==> src/rtl/seq_det_pkg.sv <==
// Shared types and parameter bounds for the serial pattern detector.
// Optional hit counter is enabled with SEQ_DET_HIT_CNT_EN.
package seq_det_pkg;

    typedef enum logic [1:0] {
        IDLE = 2'b00,
        FILL = 2'b01,
        RUN  = 2'b10
    } state_e;

    localparam int PAT_W_MIN = 2;
    localparam int PAT_W_MAX = 32;
    localparam int CNT_W_MIN = 1;
    localparam int CNT_W_MAX = 16;

endpackage

==> src/rtl/seq_det_hit_counter.sv <==
// Saturating hit counter; clr has priority over inc.
// Only instantiated when SEQ_DET_HIT_CNT_EN is defined.
module seq_det_hit_counter #(
    parameter int CNT_W = 8
) (
    input  logic             clk,
    input  logic             rst,
    input  logic             inc,
    input  logic             clr,
    output logic [CNT_W-1:0] count
);

    logic [CNT_W-1:0] count_q;
    logic [CNT_W-1:0] count_d;

    always_comb begin
        count_d = count_q;
        if (clr) begin
            count_d = '0;
        end else if (inc && (count_q != '1)) begin
            count_d = count_q + 1'b1;
        end
    end

    always_ff @(posedge clk) begin
        if (rst) begin
            count_q <= '0;
        end else begin
            count_q <= count_d;
        end
    end

    assign count = count_q;

endmodule

==> src/rtl/mealy_seq_detector.sv <==
// Mealy serial pattern detector with runtime-loadable pattern.
// Define SEQ_DET_HIT_CNT_EN to build the saturating hit counter.
module mealy_seq_detector
    import seq_det_pkg::*;
#(
    parameter int PAT_W = 4,
    parameter int CNT_W = 8
) (
    input  logic             clk,
    input  logic             rst,
    input  logic             in_valid,
    input  logic             in,
    input  logic             load,
    input  logic [PAT_W-1:0] pattern,
    input  logic             overlap,
    output logic             out,
    output logic [1:0]       state_o,
    output logic [CNT_W-1:0] hit_count
);

    if (PAT_W < PAT_W_MIN || PAT_W > PAT_W_MAX) begin : g_bad_pat_w
        $error("mealy_seq_detector: PAT_W out of range");
    end
    if (CNT_W < CNT_W_MIN || CNT_W > CNT_W_MAX) begin : g_bad_cnt_w
        $error("mealy_seq_detector: CNT_W out of range");
    end

    localparam int FILL_W = $clog2(PAT_W);

    state_e             state_q, state_d;
    logic [PAT_W-1:0]   pat_q, pat_d;
    logic               ovl_q, ovl_d;
    logic [PAT_W-2:0]   hist_q, hist_d;
    logic [FILL_W-1:0]  fill_q, fill_d;
    logic [PAT_W-1:0]   cand;
    logic               hit;

    assign cand = {hist_q, in};

    always_ff @(posedge clk) begin
        if (rst) begin
            state_q <= IDLE;
            pat_q   <= '0;
            ovl_q   <= 1'b0;
            hist_q  <= '0;
            fill_q  <= '0;
        end else begin
            state_q <= state_d;
            pat_q   <= pat_d;
            ovl_q   <= ovl_d;
            hist_q  <= hist_d;
            fill_q  <= fill_d;
        end
    end

    always_comb begin
        state_d = state_q;
        pat_d   = pat_q;
        ovl_d   = ovl_q;
        hist_d  = hist_q;
        fill_d  = fill_q;
        if (load) begin
            pat_d   = pattern;
            ovl_d   = overlap;
            hist_d  = '0;
            fill_d  = '0;
            state_d = FILL;
        end else begin
            unique case (state_q)
                IDLE: ;
                FILL: begin
                    if (in_valid) begin
                        hist_d = cand[PAT_W-2:0];
                        fill_d = fill_q + 1'b1;
                        if (fill_q == FILL_W'(PAT_W - 2)) begin
                            state_d = RUN;
                        end
                    end
                end
                RUN: begin
                    if (in_valid) begin
                        hist_d = cand[PAT_W-2:0];
                        // Non-overlap restarts the fill so a hit needs PAT_W fresh bits
                        if (hit && !ovl_q) begin
                            state_d = FILL;
                            fill_d  = '0;
                        end
                    end
                end
                default: state_d = IDLE;
            endcase
        end
    end

    always_comb begin
        hit     = in_valid && (state_q == RUN) && (cand == pat_q)
                  && !load && !rst;
        out     = hit;
        state_o = state_q;
    end

`ifdef SEQ_DET_HIT_CNT_EN
    seq_det_hit_counter #(
        .CNT_W (CNT_W)
    ) u_hit_counter (
        .clk   (clk),
        .rst   (rst),
        .inc   (hit),
        .clr   (load),
        .count (hit_count)
    );
`else
    assign hit_count = '0;
`endif

endmodule

==> config.mk <==
export PLATFORM = ihp-sg13g2
export DESIGN_NAME = mealy_seq_detector
export DESIGN_NICKNAME = d
export VERILOG_FILES = /design/src/rtl/seq_det_pkg.sv /design/src/rtl/seq_det_hit_counter.sv /design/src/rtl/mealy_seq_detector.sv
export SDC_FILE = /design/constraint.sdc
export NUM_CORES = 1
export LEC_CHECK = 0
export BUFFER_PORTS_ARGS = -buffer_cell sg13g2_buf_2
export CAP_MARGIN = 10
export CORE_AREA = 35 35 98 101
export CTS_CLUSTER_DIAMETER = 120
export DETAILED_ROUTE_END_ITERATION = 7
export DIE_AREA = 0 0 133 136
export SLEW_MARGIN = 20
export SYNTH_ARGS = -nofsm -noshare
export SYNTH_HDL_FRONTEND = slang
export SYNTH_SLANG_ARGS = --single-unit
==> constraint.sdc <==
create_clock -name clk -period 1.3 [get_ports clk]
set_input_delay 0.13 -clock clk [delete_from_list [all_inputs] [get_ports clk]]
set_output_delay 0.13 -clock clk [all_outputs]
set_load 0.02 [all_outputs]
==> impl_metrics.sql, run 1 <==
INSERT INTO impl_metrics (metric_group, metric, value, unit) VALUES
('outcome', 'status', 'completed', ''),
('setup_path', 'capture_point_of_the_worst_reg_to_reg_path', 'fill_q[1]', ''),
('placement', 'place_inst', '96', ''),
('clock_tree', 'cts.htree.levels', '1', ''),
('hold_path', 'hold_depth', '3', ''),
('power_and_ir_drop', 'irDropWorstVdd', '0.002749', 'V'),
('sta', 'final.setup.tns', '0', 'ns'),
('setup_path', 'cp_max_fo', '4', ''),
('setup_path', 'worstReg2RegStart', 'state_o[1]', ''),
('routing', 'detailroute.via_count', '498', ''),
('sta', 'maxClockFrequency', '878.6', 'MHz'),
('placement', 'gp_congestion', '0.5170', ''),
('layout', 'layout.nets', '112', ''),
('floorplan', 'die_x', '133', 'um'),
('global_route', 'grt_first_pass_wirelength', '3614', 'um'),
('synth', 'avgSynthCellArea', '16.31', 'um2'),
('hold_path', 'timing.hold.worst_endpoint', 'pat_q[0]', ''),
('clock_tree', 'worst_setup_hold_path_clk_slew', '0.07', 'ns'),
('setup_path', 'critical_path_required', '1.17', 'ns'),
('layout', 'finish.cell_count_without_fillers', '100', ''),
('setup_path', 'endpoint_kind', 'primary output', ''),
('global_route', 'global_route.usage.metal2', '3.879', '%'),
('global_route', 'globalRouteTotalUtil', '1.893', '%'),
('routing', 'drt_wl_total', '2361', 'um'),
('global_route', 'number_of_global_route_vias_before_repair', '543', ''),
('synth', 'syn_std_cell_area', '1207', 'um2'),
('power_and_ir_drop', 'powerDensity', '486.4', 'nW/um2'),
('synth', 'synth_sequential_area_ratio', '48.72', '%'),
('placement', 'placed_cell_areas', '1388', 'um2'),
('synth', 'post_synth_num_cell_types', '23', ''),
('hold_path', 'hold_path_class', 'primary input to register', ''),
('floorplan', 'num_tap_cells', '0', ''),
('routing', 'drt_iter0_markers', '11', ''),
('sta', 'number_of_max_fanout_violations_in_the_final_report', '0', ''),
('setup_path', 'cell_depth_of_the_worst_flop_to_flop_path', '5', ''),
('global_route', 'global_route.peak_usage_layer', 'Metal2', ''),
('setup_path', 'worst-endpoint-arrival', '1.01', 'ns'),
('floorplan', 'floorplan.core_area', '3803', 'um2'),
('routing', 'viasPerCell', '4.980', ''),
('placement', 'io_buffers', '12', ''),
('sta', 'finalWorstPathRequiredPeriod', '1.138', 'ns'),
('global_route', 'grt_start_max_net_pins', '9', ''),
('power_and_ir_drop', 'finalPower', '0.6919', 'mW'),
('layout', 'syn2layout_area_growth', '17.89', '%'),
('global_route', 'globalRoutemetal3Util', '3.694', '%'),
('synth', 'synthFlopType', 'sg13g2_dfrbpq_1', ''),
('clock_tree', 'cts-hold-fix-buffers', '0', ''),
('routing', 'wl_metal3', '1223', 'um'),
('layout', 'area_of_all_placed_cells_without_fillers', '1422', 'um2'),
('routing', 'post-route-drc-count', '0', ''),
('setup_path', 'ff2ff_setup_slack', '0.23', 'ns'),
('layout', 'layout-drive-gt1-share', '17.00', '%'),
('synth', 'ys_warn_count', '1', ''),
('power_and_ir_drop', 'leakagePower', '152.6', 'nW'),
('clock_tree', 'cts-root-to-sink-buffers', '2', ''),
('routing', 'wl_per_cell', '23.61', 'um'),
('floorplan', 'row_count', '16', ''),
('setup_path', 'critical_path_class', 'register to primary output', ''),
('hold_path', 'hold_path.startpoint', 'pattern[0]', ''),
('clock_tree', 'root_buffer', 'sg13g2_buf_2', ''),
('global_route', 'grt_overflow', '0', ''),
('sta', 'grt_setup_unrepaired', 'no', ''),
('synth', 'synth-seq-cells', '12', ''),
('global_route', 'grtUsagemetal4', '0', '%'),
('clock_tree', 'cts_inserted_buffers', '3', ''),
('sta', 'tightestPinTransition', '0.2177', 'ns'),
('clock_tree', 'clock_sink_count', '12', ''),
('sta', 'max_slew_margin', '91.32', '%'),
('routing', 'wl_metal2', '1088', 'um'),
('floorplan', 'area_of_the_die', '18090', 'um2'),
('sta', 'finalClockSkew', '0.005285', 'ns');
metrics by stage:
| stage | worst slack, ns | hold WS, ns |
|---|---|---|
| after floorplan | 0.3186 | 0.1827 |
| after global placement | 0.2874 | 0.2997 |
| after detailed placement | 0.2502 | 0.3047 |
| after CTS | 0.08268 | 0.1217 |
| after global routing | 0.03244 | 0.1226 |
| final | 0.1618 | 0.1296 |
final cells by class:
cell class / count / area (um2)
clock buffer: 3 / 27.22
sequential: 12 / 587.9
timing repair buffer: 14 / 123.4
tie: 20 / 145.2
multi-input combinational: 51 / 538.9
fill: 248 / 2380
per-layer routing:
layer   up-vias  part of all wire, %
Metal1      282                    -
Metal2      208                   46
Metal3        8                   52
Metal4        0                  2.0
Metal5        -                    0
registers in the layout, summed over array words and instances, names as in the netlist:
register / flops
fill_q: 2
hist_q: 3
ovl_q: 1
pat_q: 4
state_o: 2
power breakdown:
part           internal, mW  switching [mW]
combinational        0.0240          0.0379
clock                0.0462          0.0698
sequential            0.508         0.00553
cells in the mapped netlist (2+ instances only):
library cell	count	area [um2]
sg13g2_and2_1	4	36.29
sg13g2_dfrbpq_1	12	587.9
sg13g2_nor2_1	2	14.52
sg13g2_nand2b_1	6	54.43
sg13g2_nand2_1	7	50.80
sg13g2_nor2b_1	4	36.29
sg13g2_mux2_1	4	72.58
sg13g2_a21oi_1	7	63.50
sg13g2_buf_1	9	65.32
sg13g2_xor2_1	2	29.03
sg13g2_o21ai_1	3	27.22
sg13g2_xnor2_1	3	43.55
layout by cell type, fill, tap and decap left out:
cell,count
sg13g2_buf_2,15
sg13g2_dfrbpq_1,12
sg13g2_tiehi,12
sg13g2_tielo,8
sg13g2_nand2_1,7
sg13g2_a21oi_1,7
sg13g2_nand2b_1,6
sg13g2_nor2b_1,4
sg13g2_mux2_1,4
sg13g2_and2_1,4
sg13g2_xnor2_1,3
sg13g2_o21ai_1,3
sg13g2_xor2_1,2
sg13g2_nor2_1,2
sg13g2_buf_1,2
sg13g2_nor2_2,1
sg13g2_nand4_1,1
sg13g2_nor3_1,1
sg13g2_nor4_2,1
sg13g2_nand3b_1,1
sg13g2_or4_1,1
sg13g2_nand3_1,1
sg13g2_a22oi_1,1
sg13g2_nor4_1,1
kinds of logic after synthesis:
family                 synth area share [%]
AND/OR/NAND/NOR                       24.21
other                                 1.203
flip-flops                            48.72
buffers and inverters                 5.414
multiplexers                          6.015
AO/OA/AOI/OAI                         8.418
XOR/XNOR                              6.015
worst max-delay path: stages (launching register included):
cell             delay [ns]
sg13g2_dfrbpq_1        0.22
sg13g2_nor2b_1         0.17
sg13g2_nand4_1         0.17
sg13g2_nor3_1          0.16
sg13g2_buf_2           0.14
what timing repair did:
item / 4_1_cts / 5_1_grt
resized for setup: 0 / 0
endpoints found under the hold margin: 0 / 0
setup buffers: 0 / 1
endpoints found under the setup margin: 0 / 1
worst max-delay path by stage:
stage | from | end | slack (ns) | depth (start not counted)
floorplan | state_o[1] | out | 0.32 | 3
global placement | rst | state_o[0] | 0.29 | 5
detailed placement | rst | fill_q[1] | 0.25 | 5
CTS | state_o[1] | out | 0.08 | 4
global route | state_o[1] | out | 0.03 | 4
finish | state_o[1] | out | 0.16 | 4
Power figures use the tool's default switching activity.
==> inputs of run 2 (changes only) <==
ABC_AREA = 1   (was unset)
==> run 2 against run 1 <==
Compared with the run above: cell area up 2.7%; sequential cell count unchanged; core utilization up 1.0 points; fmax is 1.1% higher; clock power about the same; non-clock buffer count down 2; combinational power increased by 9.5%; critical path depth up 1; cell count increased by 18%; sequential power up 1%; wire length grew 5.0%; synthesized cell count increased by 26%.
==> impl_metrics.sql, run 2 <==
INSERT INTO impl_metrics (metric_group, metric, value, unit) VALUES
('setup_path', 'endpoint_kind', 'primary output', ''),
('clock_tree', 'cts_repair_resizes', '0', ''),
('global_route', 'grt_overflow', '0', ''),
('hold_path', 'timing.hold.worst_endpoint', 'state_o[0]', ''),
('placement', 'place_inst', '115', ''),
('sta', 'final.setup.tns', '0', 'ns'),
('synth', 'netlist_top_cells_area', 'sg13g2_dfrbpq_1 (47%), sg13g2_a21oi_1 (9.4%), sg13g2_o21ai_1 (8.0%)', ''),
('sta', 'tightestPinTransition', '0.1612', 'ns'),
('layout', 'top_register', 'pat_q', ''),
('setup_path', 'series_of_cell_instances_along_the_critical_path', 'inv_1 -> nor2_1 -> nand2_1 -> nor4_2 -> buf_2', ''),
('clock_tree', 'cts-hold-fix-buffers', '0', ''),
('floorplan', 'die_x', '133', 'um'),
('layout', 'layout-drive-gt1-share', '15.25', '%'),
('routing', 'drt.antenna.violating_nets', '0', ''),
('synth', 'synth.most_common_cell', 'sg13g2_inv_1', ''),
('clock_tree', 'worst_setup_hold_path_clk_slew', '0.06', 'ns'),
('setup_path', 'worst-endpoint-arrival', '1.00', 'ns'),
('clock_tree', 'cts_tree', 'built', ''),
('floorplan', 'floorplan.core_area', '3803', 'um2'),
('sta', 'worst_hold_slack', '0.09997', 'ns'),
('synth', 'synth_top_cell_area_share', '46.96', '%'),
('routing', 'drt_wl_total', '2480', 'um'),
('hold_path', 'hold_depth', '2', ''),
('floorplan', 'row_count', '16', ''),
('floorplan', 'num_tap_cells', '0', ''),
('hold_path', 'hold_path.startpoint', 'rst', ''),
('sta', 'number_of_max_fanout_violations_in_the_final_report', '0', ''),
('layout', 'leading_cell_type_in_the_layout_fill_and_taps_excluded', 'sg13g2_inv_1', ''),
('outcome', 'status', 'completed', ''),
('sta', 'setup_viol', '0', ''),
('routing', 'wl_per_cell', '21.02', 'um'),
('power_and_ir_drop', 'finalPower', '0.7040', 'mW'),
('clock_tree', 'cts.htree.levels', '1', ''),
('routing', 'viasPerCell', '4.712', ''),
('setup_path', 'critical_path_required', '1.17', 'ns'),
('routing', 'drt_iter0_markers', '38', ''),
('layout', 'syn2layout_area_growth', '16.67', '%'),
('power_and_ir_drop', 'powerDensity', '482.0', 'nW/um2'),
('placement', 'placed_cell_areas', '1433', 'um2'),
('synth', 'synthFlopType', 'sg13g2_dfrbpq_1', ''),
('layout', 'area_of_all_placed_cells_without_fillers', '1461', 'um2'),
('flow_run', 'number_of_maximum_capacitance_constraint_violations', '0', ''),
('global_route', 'global_route.peak_usage_layer', 'Metal2', ''),
('floorplan', 'initial_utilization', '32.92', '%'),
('synth', 'post_synth_num_cell_types', '18', ''),
('synth', 'avgSynthCellArea', '13.46', 'um2'),
('sta', 'finalWorstPathRequiredPeriod', '1.126', 'ns'),
('global_route', 'number_of_global_route_vias_before_repair', '578', ''),
('sta', 'report.final.hold_viol_count', '0', ''),
('setup_path', 'cp.buffers_inverters', '2', ''),
('placement', 'dpl_worst_slack', '0.3404', 'ns'),
('floorplan', 'area_of_the_die', '18090', 'um2'),
('sta', 'finalWorstSetupSlack', '0.1744', 'ns'),
('sta', 'maxClockFrequency', '888.4', 'MHz'),
('layout', 'reg_top3', 'pat_q x4, hist_q x3', ''),
('sta', 'period_share', '86.58', '%'),
('setup_path', 'cell_depth_of_the_worst_flop_to_flop_path', '6', ''),
('routing', 'post-route-drc-count', '0', ''),
('clock_tree', 'cts-root-to-sink-buffers', '2', ''),
('placement', 'post-dp-hpwl', '2185', 'um'),
('floorplan', 'floorplan.die.height', '136', 'um'),
('setup_path', 'crit_slowest_cell', 'sg13g2_dfrbpq_1', ''),
('synth', 'synth_area_leader_cell', 'sg13g2_dfrbpq_1', ''),
('setup_path', 'critical_path_class', 'register to primary output', ''),
('clock_tree', 'worst_skew_pair.late_latency', '0.16', 'ns'),
('clock_tree', 'root_buffer', 'sg13g2_buf_2', ''),
('power_and_ir_drop', 'leakagePower', '147.6', 'nW'),
('synth', 'synth_cells', '93', ''),
('global_route', 'globalRouteTotalUtil', '1.954', '%'),
('sta', 'max_slew_margin', '93.57', '%'),
('layout', 'num_antenna_cells', '0', ''),
('setup_path', 'slowest_delay', '0.22', 'ns'),
('hold_path', 'hold_path_class', 'primary input to register', ''),
('setup_path', 'worstReg2RegStart', 'state_o[1]', ''),
('synth', 'synth-seq-cells', '12', ''),
('setup_path', 'ff2ff_setup_slack', '0.35', 'ns'),
('setup_path', 'crit_path_start_kind', 'register', ''),
('global_route', 'grt_start_max_net_pins', '8', ''),
('clock_tree', 'cts_inserted_buffers', '3', ''),
('layout', 'fillerInstances', '258', ''),
('global_route', 'grtUsagemetal4', '0', '%'),
('power_and_ir_drop', 'irDropWorstVdd', '0.007432', 'V'),
('synth', 'ys_warn_count', '1', ''),
('routing', 'detailed_routing_iterations_pass_1', '2', ''),
('clock_tree', 'cts.repair_timing.setup_buffer_count', '0', ''),
('global_route', 'globalRoutemetal3Util', '3.459', '%'),
('sta', 'grt_setup_unrepaired', 'no', ''),
('setup_path', 'cp_top_family', 'simple AND/OR/NAND/NOR gates', ''),
('setup_path', 'capture_point_of_the_worst_reg_to_reg_path', 'state_o[0]', ''),
('layout', 'largest_register_ffs', '4', ''),
('layout', 'utilization', '38.41', '%'),
('placement', 'gp_congestion', '0.5054', ''),
('synth', 'synth_sequential_area_ratio', '46.96', '%'),
('sta', 'slew_violations', '0', ''),
('setup_path', 'cp_max_fo', '4', ''),
('routing', 'detailroute.via_count', '556', ''),
('floorplan', 'ios', '21', ''),
('clock_tree', 'clock_sink_count', '12', ''),
('global_route', 'grt_first_pass_wirelength', '3787', 'um'),
('global_route', 'global_route.usage.metal2', '4.462', '%'),
('placement', 'io_buffers', '12', ''),
('layout', 'layout.nets', '130', ''),
('sta', 'finalClockSkew', '0.0001656', 'ns'),
('synth', 'synth_commonest_cells', 'sg13g2_inv_1 (17), sg13g2_a21oi_1 (13), sg13g2_dfrbpq_1 (12), sg13g2_o21ai_1 (11), sg13g2_nand2_1 (9)', ''),
('synth', 'syn_std_cell_area', '1252', 'um2'),
('layout', 'finish.cell_count_without_fillers', '118', ''),
('global_route', 'antenna_found_initial', '0', ''),
('layout', 'layout.cells.most_common_list', 'sg13g2_inv_1 (17), sg13g2_buf_2 (15), sg13g2_a21oi_1 (13), sg13g2_dfrbpq_1 (12), sg13g2_tiehi (12)', '');
[run 2: changes by cell type after synthesis, sizes merged, moves of 3 or more]
cell and change:
o21ai +8, nand3 +3, nor2 +4, inv +17, mux2 -4, nand2b -5
nor2b -4, a21oi +6, nand2 +3, and2 -4
[run 2: worst reg2reg max path, stage delays in order (launching register included)]
cell	delay (ns)
sg13g2_dfrbpq_1	0.22
sg13g2_inv_1	0.05
sg13g2_nor2_1	0.11
sg13g2_nand2_1	0.12
sg13g2_nor4_2	0.19
sg13g2_nand2_1	0.08
sg13g2_a21oi_1	0.07
[run 2: cells by family after synthesis]
| kind of cell | Yosys count | share of synthesized area (%) |
|---|---|---|
| buf+inv | 25 | 12.03 |
| other cells | 2 | 1.159 |
| xor+xnor | 3 | 3.478 |
| flops | 12 | 46.96 |
| compound gates | 25 | 18.41 |
| simple gates | 26 | 17.97 |
[run 2: metal layers]
metal,up-vias,wire length [um]
Metal5,-,0
Metal4,0,26
Metal3,4,1153
Metal1,331,-
Metal2,221,1301
[run 2: worst max path at each step]
stage,start,endpoint,slack (ns),depth (start not counted)
after CTS,state_o[1],out,0.16,5
after global placement,load,out,0.35,7
final,state_o[1],out,0.17,5
after detailed placement,load,fill_q[0],0.34,9
after floorplan,state_o[1],state_o[0],0.29,6
after global routing,state_o[1],out,0.05,5
[run 2: report_power, final]
| group | switching, mW | internal [mW] |
|---|---|---|
| Sequential | 0.00711 | 0.513 |
| Clock | 0.0699 | 0.0461 |
| Combinational | 0.0466 | 0.0213 |
| Total | 0.124 | 0.580 |
[run 2: final cells by class]
cell class | count | area [um2] | share of cell area, %
timing repair buffer | 12 | 108.9 | 7.453
clock buffer | 3 | 27.22 | 1.863
sequential | 12 | 587.9 | 40.25
inverter | 17 | 92.53 | 6.335
multi-input combinational | 54 | 499.0 | 34.16
tie | 20 | 145.2 | 9.938
==> inputs of run 3 (changes only) <==
CORE_AREA = unset   (was 35 35 98 101)
CORE_MARGIN = 35   (was unset)
CORE_UTILIZATION = 25   (was unset)
DIE_AREA = unset   (was 0 0 133 136)
==> run 3 against run 2 <==
Compared with the run above: worst hold slack worse by 0.0053 ns; fmax down 3.0%; highest routed layer unchanged; via count up 2.3%; critical path depth unchanged; count of clock-buffer cells in the layout unchanged; critical endpoint unchanged; total power up 7.0%; cell count unchanged; setup slack worse by 0.035 ns; combinational power about the same; cell area up 1.1%.
==> impl_metrics.sql, run 3 (same netlist as run 2, synthesis figures left out) <==
INSERT INTO impl_metrics (metric_group, metric, value, unit) VALUES
('power_and_ir_drop', 'switching_share', '17.41', '%'),
('floorplan', 'ios', '21', ''),
('sta', 'period_share', '89.25', '%'),
('setup_path', 'cp_max_fo', '4', ''),
('layout', 'num_antenna_cells', '0', ''),
('floorplan', 'row_count', '17', ''),
('layout', 'layout.nets', '130', ''),
('sta', 'tightestPinTransition', '0.1693', 'ns'),
('floorplan', 'area_of_the_die', '19810', 'um2'),
('layout', 'top_register', 'pat_q', ''),
('power_and_ir_drop', 'irDropWorstVdd', '0.004813', 'V'),
('placement', 'io_buffers', '12', ''),
('hold_path', 'hold_depth', '2', ''),
('setup_path', 'endpoint_kind', 'primary output', ''),
('routing', 'drt_iter0_markers', '7', ''),
('routing', 'top_layer_used', 'Metal4', ''),
('clock_tree', 'clock_sink_count', '12', ''),
('setup_path', 'capture_point_of_the_worst_reg_to_reg_path', 'state_o[0]', ''),
('power_and_ir_drop', 'net-switching-power', '0.1311', 'mW'),
('flow_run', 'number_of_maximum_capacitance_constraint_violations', '0', ''),
('floorplan', 'die_x', '140.8', 'um'),
('setup_path', 'cell_depth_of_the_worst_flop_to_flop_path', '6', ''),
('power_and_ir_drop', 'power.combinational.fraction', '9.0', '%'),
('layout', 'fillerInstances', '313', ''),
('sta', 'grt_setup_unrepaired', 'no', ''),
('sta', 'worst_hold_slack', '0.09469', 'ns'),
('global_route', 'globalRouteTotalUtil', '1.829', '%'),
('clock_tree', 'cts.htree.levels', '1', ''),
('clock_tree', 'worst_skew_pair.late_latency', '0.17', 'ns'),
('setup_path', 'critical_path_required', '1.17', 'ns'),
('clock_tree', 'cts_repair_resizes', '0', ''),
('routing', 'wl_per_cell', '21.53', 'um'),
('global_route', 'grt_first_pass_wirelength', '3880', 'um'),
('layout', 'utilization', '32.57', '%'),
('sta', 'max_slew_margin', '93.25', '%'),
('floorplan', 'initial_utilization', '27.61', '%'),
('setup_path', 'crit_path_start_kind', 'register', ''),
('setup_path', 'critical_path_class', 'register to primary output', ''),
('setup_path', 'cp_top_family', 'simple AND/OR/NAND/NOR gates', ''),
('routing', 'drt.antenna.violating_nets', '0', ''),
('routing', 'wl_metal3', '1440', 'um'),
('sta', 'final.setup.tns', '0', 'ns'),
('placement', 'dpl_worst_slack', '0.3240', 'ns'),
('global_route', 'grt_overflow', '0', ''),
('outcome', 'status', 'completed', ''),
('routing', 'drt_wl_total', '2540', 'um'),
('placement', 'post-dp-hpwl', '2216', 'um'),
('global_route', 'number_of_global_route_vias_before_repair', '638', ''),
('clock_tree', 'cts_inserted_buffers', '3', ''),
('power_and_ir_drop', 'p_int', '0.6216', 'mW'),
('setup_path', 'crit_slowest_cell', 'sg13g2_dfrbpq_1', ''),
('setup_path', 'cp.buffers_inverters', '2', ''),
('setup_path', 'series_of_cell_instances_along_the_critical_path', 'inv_1 -> nor2_1 -> nand2_1 -> nor4_2 -> buf_2', ''),
('sta', 'setup_viol', '0', ''),
('setup_path', 'worst-endpoint-arrival', '1.03', 'ns'),
('setup_path', 'slowest_delay', '0.21', 'ns'),
('floorplan', 'floorplan.die.height', '140.8', 'um'),
('global_route', 'grt_start_max_net_pins', '8', ''),
('clock_tree', 'cts-root-to-sink-buffers', '2', ''),
('routing', 'detailed_routing_iterations_pass_1', '2', ''),
('clock_tree', 'root_buffer', 'sg13g2_buf_4', ''),
('placement', 'gp_congestion', '0.5033', ''),
('layout', 'leading_cell_type_in_the_layout_fill_and_taps_excluded', 'sg13g2_inv_1', ''),
('hold_path', 'hold_path.startpoint', 'rst', ''),
('setup_path', 'ff2ff_setup_slack', '0.32', 'ns'),
('power_and_ir_drop', 'powerDensity', '509.8', 'nW/um2'),
('routing', 'total_metal4_wirelength_after_detailed_routing', '7', 'um'),
('layout', 'syn2layout_area_growth', '17.97', '%'),
('sta', 'maxClockFrequency', '861.8', 'MHz'),
('routing', 'viasPerCell', '4.822', ''),
('power_and_ir_drop', 'clkPwrFrac', '21.6', '%'),
('layout', 'layout.cells.most_common_list', 'sg13g2_inv_1 (17), sg13g2_a21oi_1 (13), sg13g2_dfrbpq_1 (12), sg13g2_tiehi (12), sg13g2_buf_2 (12)', ''),
('layout', 'reg_top3', 'pat_q x4, hist_q x3', ''),
('routing', 'wl_metal2', '1093', 'um'),
('global_route', 'antenna_found_initial', '0', ''),
('floorplan', 'floorplan.core_area', '4534', 'um2'),
('clock_tree', 'worst_setup_hold_path_clk_slew', '0.04', 'ns'),
('sta', 'finalWorstPathRequiredPeriod', '1.160', 'ns'),
('power_and_ir_drop', 'leakagePower', '192.8', 'nW'),
('sta', 'finalClockSkew', '0.001374', 'ns'),
('layout', 'largest_register_ffs', '4', ''),
('clock_tree', 'cts.repair_timing.setup_buffer_count', '0', ''),
('sta', 'slew_violations', '0', ''),
('hold_path', 'hold_path_class', 'primary input to register', ''),
('layout', 'layout-drive-gt1-share', '15.25', '%'),
('routing', 'detailroute.via_count', '569', ''),
('clock_tree', 'cts_tree', 'built', ''),
('clock_tree', 'cts-hold-fix-buffers', '0', ''),
('hold_path', 'timing.hold.worst_endpoint', 'state_o[0]', ''),
('setup_path', 'worstReg2RegStart', 'state_o[1]', ''),
('power_and_ir_drop', 'sequentialPowerShare', '69.4', '%'),
('sta', 'finalWorstSetupSlack', '0.1397', 'ns'),
('sta', 'number_of_max_fanout_violations_in_the_final_report', '0', ''),
('sta', 'report.final.hold_viol_count', '0', ''),
('routing', 'post-route-drc-count', '0', ''),
('floorplan', 'num_tap_cells', '0', '');
==> run 3: worst reg2reg max path: cells and delay by family, from the launching register on <==
kind            cells  stage delay [ns]
compound gates      1             0.07
buf+inv             1             0.05
flops               1             0.21
simple gates        4             0.52
==> run 3: worst max path at each step <==
stage | startpoint | end | slack, ns | depth (start not counted)
after floorplan | state_o[1] | state_o[0] | 0.29 | 6
after global placement | state_o[1] | out | 0.34 | 5
after detailed placement | load | out | 0.32 | 7
after CTS | state_o[1] | out | 0.12 | 5
after global routing | state_o[1] | out | 0.02 | 5
final | state_o[1] | out | 0.14 | 5
==> run 3: per-layer routing <==
| layer | track usage [%] | vias to the layer above |
|---|---|---|
| Metal3 | 3.894 | 2 |
| Metal1 | - | 332 |
| Metal4 | 0 | 0 |
| Metal2 | 3.338 | 235 |
| Metal5 | 0 | - |
==> run 3: layout make-up <==
type	instances	area, um2	share of cell area (%)
sequential	12	587.9	39.80
multi-input combinational	54	499.0	33.78
tie	20	145.2	9.828
timing repair buffer	12	108.9	7.371
inverter	17	92.53	6.265
clock buffer	3	43.55	2.948
==> run 3: through the flow <==
stage	power, mW	area, um2	cells
after floorplan	0.5766	1383	111
after global placement	0.5934	1433	115
after detailed placement	0.5943	1433	115
after CTS	0.7586	1477	118
after global routing	0.7850	1477	118
final	0.7529	1477	118
==> run 3: power groups by stage <==
| stage | Clock, mW | Sequential [mW] | Combinational, mW |
|---|---|---|---|
| 3_3_place_gp | 0 | 0.529 | 0.0648 |
| 2_1_floorplan | 0 | 0.528 | 0.0484 |
| 3_5_place_dp | 0 | 0.529 | 0.0656 |
| 5_1_grt | 0.186 | 0.523 | 0.0769 |
| 4_1_cts | 0.171 | 0.522 | 0.0658 |
| 6_report | 0.163 | 0.522 | 0.0677 |
